## config.mk

```make
export PLATFORM = ihp-sg13g2
export DESIGN_NAME = trdb_packet_decoder
export DESIGN_NICKNAME = d
export VERILOG_FILES = /design/src/rtl/trdb_packet_decoder.sv
export SDC_FILE = /design/constraint.sdc
export NUM_CORES = 1
export LEC_CHECK = 0
export BUFFER_PORTS_ARGS = -buffer_cell sg13g2_buf_2
export CAP_MARGIN = 5
export CORE_MARGIN = 35
export CORE_UTILIZATION = 35
export DETAILED_ROUTE_END_ITERATION = 10
export GPL_TIMING_DRIVEN = 0
export SETUP_SLACK_MARGIN = 0.2
export SLEW_MARGIN = 20
export SYNTH_ARGS = -nofsm -noshare
export SYNTH_HDL_FRONTEND = slang
export SYNTH_SLANG_ARGS = --single-unit
```

## constraint.sdc

```tcl
create_clock -name clk_i -period 1.9 [get_ports clk_i]
set_input_delay 0.475 -clock clk_i [delete_from_list [all_inputs] [get_ports clk_i]]
set_output_delay 0.475 -clock clk_i [all_outputs]
set_load 0.02 [all_outputs]
```

## src/rtl/trdb_packet_decoder.sv

```systemverilog
// Trace packet decoder: reassembles length-prefixed byte streams into packets and
// decodes the E-Trace format/subformat fields carried in the first payload byte.

package trdb_pkg;

    typedef enum logic [1:0] {
        F_OPT_EXT    = 2'b00,
        F_DIFF_DELTA = 2'b01,
        F_ADDR_ONLY  = 2'b10,
        F_SYNC       = 2'b11
    } trdb_format_e;

    typedef enum logic [1:0] {
        SF_START   = 2'b00,
        SF_TRAP    = 2'b01,
        SF_CONTEXT = 2'b10,
        SF_SUPPORT = 2'b11
    } trdb_f_sync_subformat_e;

    typedef enum logic {
        SF_PBC = 1'b0,
        SF_JTC = 1'b1
    } trdb_f_opt_ext_subformat_e;

endpackage

module trdb_packet_decoder
    import trdb_pkg::*;
#(
    parameter int MAX_BYTES = 24
) (
    input  logic                      clk_i,
    input  logic                      rst_ni,
    input  logic                      byte_valid_i,
    input  logic [7:0]                byte_i,
    output logic                      byte_ready_o,
    output logic                      pkt_valid_o,
    input  logic                      pkt_ready_i,
    output trdb_format_e              packet_format_o,
    output trdb_f_sync_subformat_e    packet_f_sync_subformat_o,
    output trdb_f_opt_ext_subformat_e packet_f_opt_ext_subformat_o,
    output logic [8*MAX_BYTES-1:0]    payload_o,
    output logic [4:0]                payload_len_o,
    output logic                      len_error_o,
    output logic [15:0]               pkt_count_o
);

    localparam logic [4:0] MAX_LEN = 5'(MAX_BYTES);

    typedef enum logic [1:0] {
        HEADER  = 2'b00,
        PAYLOAD = 2'b01,
        OUTPUT  = 2'b10
    } state_e;

    state_e                 state_q;
    logic                   byte_ready_q;
    logic                   pkt_valid_q;
    logic [4:0]             len_q;
    logic [4:0]             idx_q;
    logic [8*MAX_BYTES-1:0] payload_q;
    logic                   len_error_q;
    logic [15:0]            pkt_count_q;

    logic [4:0] header_len;
    logic       header_ok;
    logic       byte_xfer;
    logic       last_byte;

    assign header_len = byte_i[4:0];
    assign header_ok  = (header_len != 5'd0) && (header_len <= MAX_LEN);
    assign byte_xfer  = byte_valid_i && byte_ready_q;
    assign last_byte  = (idx_q == (len_q - 5'd1));

    // Handshake flags are registered per state so byte_ready_o never sees pkt_ready_i.
    always_ff @(posedge clk_i or negedge rst_ni) begin
        if (!rst_ni) begin
            state_q      <= HEADER;
            byte_ready_q <= 1'b1;
            pkt_valid_q  <= 1'b0;
            len_q        <= 5'd0;
            idx_q        <= 5'd0;
            payload_q    <= '0;
            len_error_q  <= 1'b0;
            pkt_count_q  <= 16'd0;
        end else begin
            len_error_q <= 1'b0;
            case (state_q)
                HEADER: begin
                    if (byte_xfer) begin
                        if (header_ok) begin
                            len_q     <= header_len;
                            idx_q     <= 5'd0;
                            payload_q <= '0;
                            state_q   <= PAYLOAD;
                        end else begin
                            len_error_q <= 1'b1;
                        end
                    end
                end
                PAYLOAD: begin
                    if (byte_xfer) begin
                        for (int k = 0; k < MAX_BYTES; k++) begin
                            if (idx_q == 5'(k)) begin
                                payload_q[8*k +: 8] <= byte_i;
                            end
                        end
                        idx_q <= idx_q + 5'd1;
                        if (last_byte) begin
                            state_q      <= OUTPUT;
                            byte_ready_q <= 1'b0;
                            pkt_valid_q  <= 1'b1;
                        end
                    end
                end
                OUTPUT: begin
                    if (pkt_ready_i) begin
                        state_q      <= HEADER;
                        byte_ready_q <= 1'b1;
                        pkt_valid_q  <= 1'b0;
                        pkt_count_q  <= pkt_count_q + 16'd1;
                    end
                end
                default: begin
                    state_q      <= HEADER;
                    byte_ready_q <= 1'b1;
                    pkt_valid_q  <= 1'b0;
                end
            endcase
        end
    end

    // Subformat fields are only defined for their own format; otherwise report the zero code.
    always_comb begin
        trdb_format_e fmt;
        fmt                          = trdb_format_e'(payload_q[1:0]);
        packet_format_o              = fmt;
        packet_f_sync_subformat_o    = SF_START;
        packet_f_opt_ext_subformat_o = SF_PBC;
        if (fmt == F_SYNC) begin
            packet_f_sync_subformat_o = trdb_f_sync_subformat_e'(payload_q[3:2]);
        end
        if (fmt == F_OPT_EXT) begin
            packet_f_opt_ext_subformat_o = trdb_f_opt_ext_subformat_e'(payload_q[2]);
        end
    end

    assign byte_ready_o  = byte_ready_q;
    assign pkt_valid_o   = pkt_valid_q;
    assign payload_o     = payload_q;
    assign payload_len_o = len_q;
    assign len_error_o   = len_error_q;
    assign pkt_count_o   = pkt_count_q;

endmodule

```

# ---- Yosys cells after proc, flatten, opt, wreduce, memory -nomap -nowiden
# Cells that the tools add are included.
dict set report word_totals {
  reg_bits 223
  inputBits 12
  out_inout_bits 221
  wordCells 179
}
dict set report op_classes {
  addsub 3
  n_lt_le_gt_ge 1
  n_eq_ne 56
  muxes 51
  bitwise_logic 1
  reduce_logical 36
}
# op n
set ops {}
lappend ops {{192-bit two-way mux} 3}
lappend ops {{192-bit case mux with 2 select lines} 1}
lappend ops {{8-bit two-way mux} 24}
lappend ops {{5-bit AND reduction} 25}
lappend ops {{2-bit inequality test, second input constant} 29}
lappend ops {{5-bit by 4-bit == test with 1-bit output, second input constant} 8}
lappend ops {{5-bit == test, second input constant} 8}
lappend ops {{5-bit by 3-bit == test with 1-bit output, second input constant} 4}
lappend ops {{16-bit by 1-bit adder with 16-bit output, second input constant} 1}
lappend ops {{5-bit two-way mux} 3}
lappend ops {{2-bit two-way mux} 6}
lappend ops {{5-bit by 2-bit == test with 1-bit output, second input constant} 2}
lappend ops {{1-bit two-way mux} 10}
lappend ops {{5-bit case mux with 2 select lines} 1}
lappend ops {{4-bit AND reduction} 2}
lappend ops {{1-bit case mux with 3 select lines} 2}
lappend ops {{2-bit case mux with 3 select lines} 1}
lappend ops {{5-bit by 1-bit adder with 5-bit output, second input constant} 1}
lappend ops {{5-bit by 1-bit == test with 1-bit output, second input constant} 1}
lappend ops {{5-bit == test} 1}
lappend ops {{5-bit <= comparator, second input constant} 1}
lappend ops {{5-bit zero test} 1}
lappend ops {{5-bit nonzero test} 1}
lappend ops {{5-bit by 1-bit subtractor with 5-bit output, second input constant} 1}
lappend ops {{other kinds (8)} 11}

# ---- Longest topological paths before layout
dict set report logic_depth {
  word_depth 5
  mapped_depth 9
  mapped_depth_nobuf 5
}

# ---- Worst setup path after synthesis
# No wires, ideal clock.
dict set report synth_path {
  kind {input-to-reg}
  from {input byte_i[0]}
  to {register payload_q[126], in the netlist payload_o[126]}
  setup_ns 0.128
  t_arrival_ns 1.381
  required_ns 1.772
  setup_slack_ns 0.391
  path_stages 8
  path_buffers 3
  path_cell_list {nor3_1 mux2_1 buf_2 a22oi_1 buf_1 buf_2 o21ai_1 o21ai_1}
}
dict set report synth_via {
  elab_chain_len 4
  word_cells_on_any_way 5
  cone_classes {order compare (1); eq/ne (1); reduce/logical (3)}
}
# item line
set synth_lines {}
lappend synth_lines {{start: declaration} 35} ;# input logic [7:0] byte_i,
lappend synth_lines {{5-bit <= comparator / 5-bit nonzero test (equally long branches)} 71} ;# assign header_ok = (header_len != 5'd0) && (header_len <= MAX_LEN);
lappend synth_lines {{1-bit logical AND *} 71}
lappend synth_lines {{2-bit inequality test (no line) *} n/a}
lappend synth_lines {{5-bit AND reduction (no line) *} n/a}
lappend synth_lines {{end signal: indexed assignment} 105} ;# payload_q[8*k +: 8] <= byte_i;
lappend synth_lines {{end: declaration} 61} ;# logic [8*MAX_BYTES-1:0] payload_q;
# Every way passes the cells marked *; elsewhere a longest branch is shown, timed or not.
# A chain may end at the register's enable or synchronous reset.

# ---- Final worst setup path
dict set report layout_path {
  from {register state_q[1]}
  to {register payload_q[5], in the netlist payload_o[5]}
}
dict set report layout_via {
  elab_chain_len 3
  word_cells_on_any_way 9
  cone_classes {eq/ne (5); mux (1); reduce/logical (3)}
}
# item line
set layout_lines {}
lappend layout_lines {{start: declaration} 56} ;# state_e state_q;
lappend layout_lines {{start signal: assignment} 78} ;# state_q <= HEADER;
lappend layout_lines {{start signal: assignment} 95} ;# state_q <= PAYLOAD;
lappend layout_lines {{start signal: assignment} 110} ;# state_q <= OUTPUT;
lappend layout_lines {{2-bit by 1-bit == test with 1-bit output / 2-bit zero test (equally long branches)} 88} ;# case (state_q)
lappend layout_lines {{2-bit inequality test (no line) / 2-bit nonzero test (equally long branches)} n/a}
lappend layout_lines {{5-bit AND reduction (no line)} n/a}
# Parallel ways exist; a longest one is shown, timed or not.

==> impl_results.md <==
- CP Max Fanout: 8
- Vias in the first global route: 8313
- Skew-Pair Late Insertion Delay: 0.31 ns
- First-pass GRT wire length: 71480 um
- Initial Util: 35.92%
- CTS tree: done
- Top FF cell, synth: dfrbpq_1
- Metal2 wire length: 26240 um
- Worst slew pin tran: 0.2948 ns
- Dpl hpwl: 41010 um
- Setup ws final: 0.2703 ns
- Drt total wl: 51990 um
- Crit path required time: 2.09 ns
- H-Tree Depth: 2
- Yosys reg bits: 223
- Leading cell type in the layout, fill and taps excluded: buf_2
- Min cycle time layout: 1.630 ns
- Yosys top cell area share: 61.75%
- Power Dens Cells: 749.6 mW/mm^2
- DRT Pass-1 Iters: 5
- Via density: 6.202
- Sequential share of the synthesized area: 61.75%
- Crit. End Element: register
- Crit Reg-Reg Endpoint: payload_o[5]
- Clock Skew: 0.01170 ns
- Final core occ: 45.45%
- Total congestion overflow: 0
- Antenna violations before repair: 0
- Clock tree root driver cell: buf_8
- Top sig layer: Metal4
- Nets: 1288
- Synth Cell Area: 0.01769 mm^2
- Tapcells: 0
- WHS Endpoint: pkt_count_o[15]
- GRT Util Overall: 7.539%
- RSZ-0062 raised after global routing: true
- Syn_area_per_cell: 19.90 um^2
- Hold Buf Count CTS: 0
- # setup viols final: 0
- Flop-to-flop setup slack: 0.27 ns
- Crit Reg-Reg Startpoint: state_q[1]
- Fmax: 613.6 MHz
- Synth-to-layout area growth: 26.54%
- Total CTS buffers: 33
- Status: finished, final reports clean
- Die width: 294.8 um
- Die height: 294.8 um
- Ys Warns: 1
- Tcrit/Tclk final: 85.77%
- IO Count: 233
- Number of port buffers: 230
- Metal4 WL post-DR: 865 um
- Peak supply drop: 11350 uV
- Share of cells above drive strength 1: 30.67%
- Die area: 0.08692 mm^2
- Worst-path clk slew: 0.03 ns
- Worst slew margin: 88.24%
- Core ar.: 0.04925 mm^2
- Reg2Reg Depth: 12
- Synth area leader: dfrbpq_1
- ANT cells: 0
- CP startpoint kind: register
- Syn nets: 901
- Clock Tree Buf Depth: 3
- Leading post-synthesis cells by cell area: dfrbpq_1 62%, a21o_1 12%, nor2_1 6.3%
- Leak pwr: 1.833 uW
- Clk sinks: 223
- DRC viols: 0
- # rows: 58
- Place WS: -0.5035 ns
- Most frequent cells in the layout: 287 x buf_2, 223 x dfrbpq_1, 169 x a21o_1
- Worst min path class: register to register
- Hold depth: 1
- Critical path arrival: 1.82 ns
- WL/cell: 40.77 um
- Overall via count from detail_route: 7908
- Crit Path Class: register to register
- Final count of pins violating max slew: 0
- Worst hold start: pkt_count_o[15]
- Cells after Synth: 889
- Pin count of the biggest net entering global routing: 9
- Layout filler cell count: 2879
- Initial DRC count: 409
- Max_cap viols: 0
- GP Congestion: 0.5505
- Count of unique library cells instantiated by Yosys: 35
- Max-fanout violation count: 0
- Hold Vio Cnt, Final: 0
- Final ANT Viol Nets: 0
- Metal3 wire length: 24890 um
==> final cells by class <==
class	count	area, um^2	area share (%)
plain buffers	78	905.4	4.044
multi-input cells	577	5880	26.27
clock buffers	33	1388	6.200
repair buffers	352	3222	14.39
clock inverters	1	5.443	0.02432
flip-flops and latches	223	10920	48.80
inverters	11	59.88	0.2675
==> repair_timing <==
action,CTS,global route
setup buffers,16,15
pin swaps,9,6
setup endpoints to repair,184,161
gates resized for setup,61,22
==> where the power goes <==
part / internal, uW / switching, uW / total (uW)
logic: 1820 / 2750 / 4570
registers: 8090 / 441 / 8530
clock network: 2320 / 1350 / 3680
total: 12200 / 4540 / 16800
==> per-stage QoR <==
stage	hold slack (ns)	instance area (um^2)	std cells	power (uW)	setup TNS, ns
after floorplan	0.3093	17690	889	10860	0
after global placement	0.2675	19780	1119	12790	-343.35
after detailed placement	0.2702	20440	1210	12970	-48.87
after CTS	0.2785	22180	1260	16800	0
after global routing	0.3017	22390	1275	17450	0
final	0.2724	22390	1275	16780	0
==> Yosys cell counts (11+ instances only) <==
cell / instances
xnor2_1: 14
buf_1: 24
inv_1: 11
nand2_1: 30
nor2_1: 153
nand2b_1: 36
nand2_2: 12
a21o_1: 169
nand3_1: 11
buf_2: 40
nor2b_1: 11
dfrbpq_1: 223
o21ai_1: 66
==> worst max-delay path by stage <==
| stage | start | end | slack, ns | depth (start not counted) |
|---|---|---|---|---|
| floorplan | byte_i[0] | payload_o[126] | 0.39 | 8 |
| global placement | rst_ni | pkt_count_o[13] | -1.62 | 1 |
| detailed placement | byte_valid_i | payload_o[31] | -0.50 | 12 |
| CTS | state_q[1] | payload_o[30] | 0.20 | 14 |
| global route | state_q[1] | payload_o[127] | 0.20 | 12 |
| finish | state_q[1] | payload_o[5] | 0.27 | 12 |
==> worst max-delay path, stage by stage, from the launching register on <==
cell and delay, ns:
dfrbpq_1 0.20, buf_16 0.09, buf_4 0.09, nand2b_2 0.12, buf_8 0.08, buf_4 0.10
nor4_2 0.14, nand2b_1 0.13, buf_4 0.10, buf_2 0.11, a21o_1 0.13, buf_4 0.09
a21o_1 0.12
==> flip-flops by register name, summed over array words and instances (netlist names) <==
register       flops
payload_o        192
pkt_count_o       16
idx_q              5
payload_len_o      5
state_q            2
byte_ready_o       1
len_error_o        1
pkt_valid_o        1
==> cell families after synthesis <==
logic type | after synthesis | share of synthesized area (%)
xor gates and xnor gates | 20 | 1.641
DFF | 223 | 61.75
buffers and inverters | 89 | 5.149
muxes | 7 | 0.7180
and+or+nand+nor | 306 | 14.56
AOI/OAI and AO/OA | 244 | 16.17
==> layer usage <==
layer	up-vias	track usage, %
Metal1	3941	-
Metal2	3852	17.47
Metal3	115	13.08
Metal4	0	0
Metal5	-	0
No activity file was read; power rests on OpenSTA's default activity.
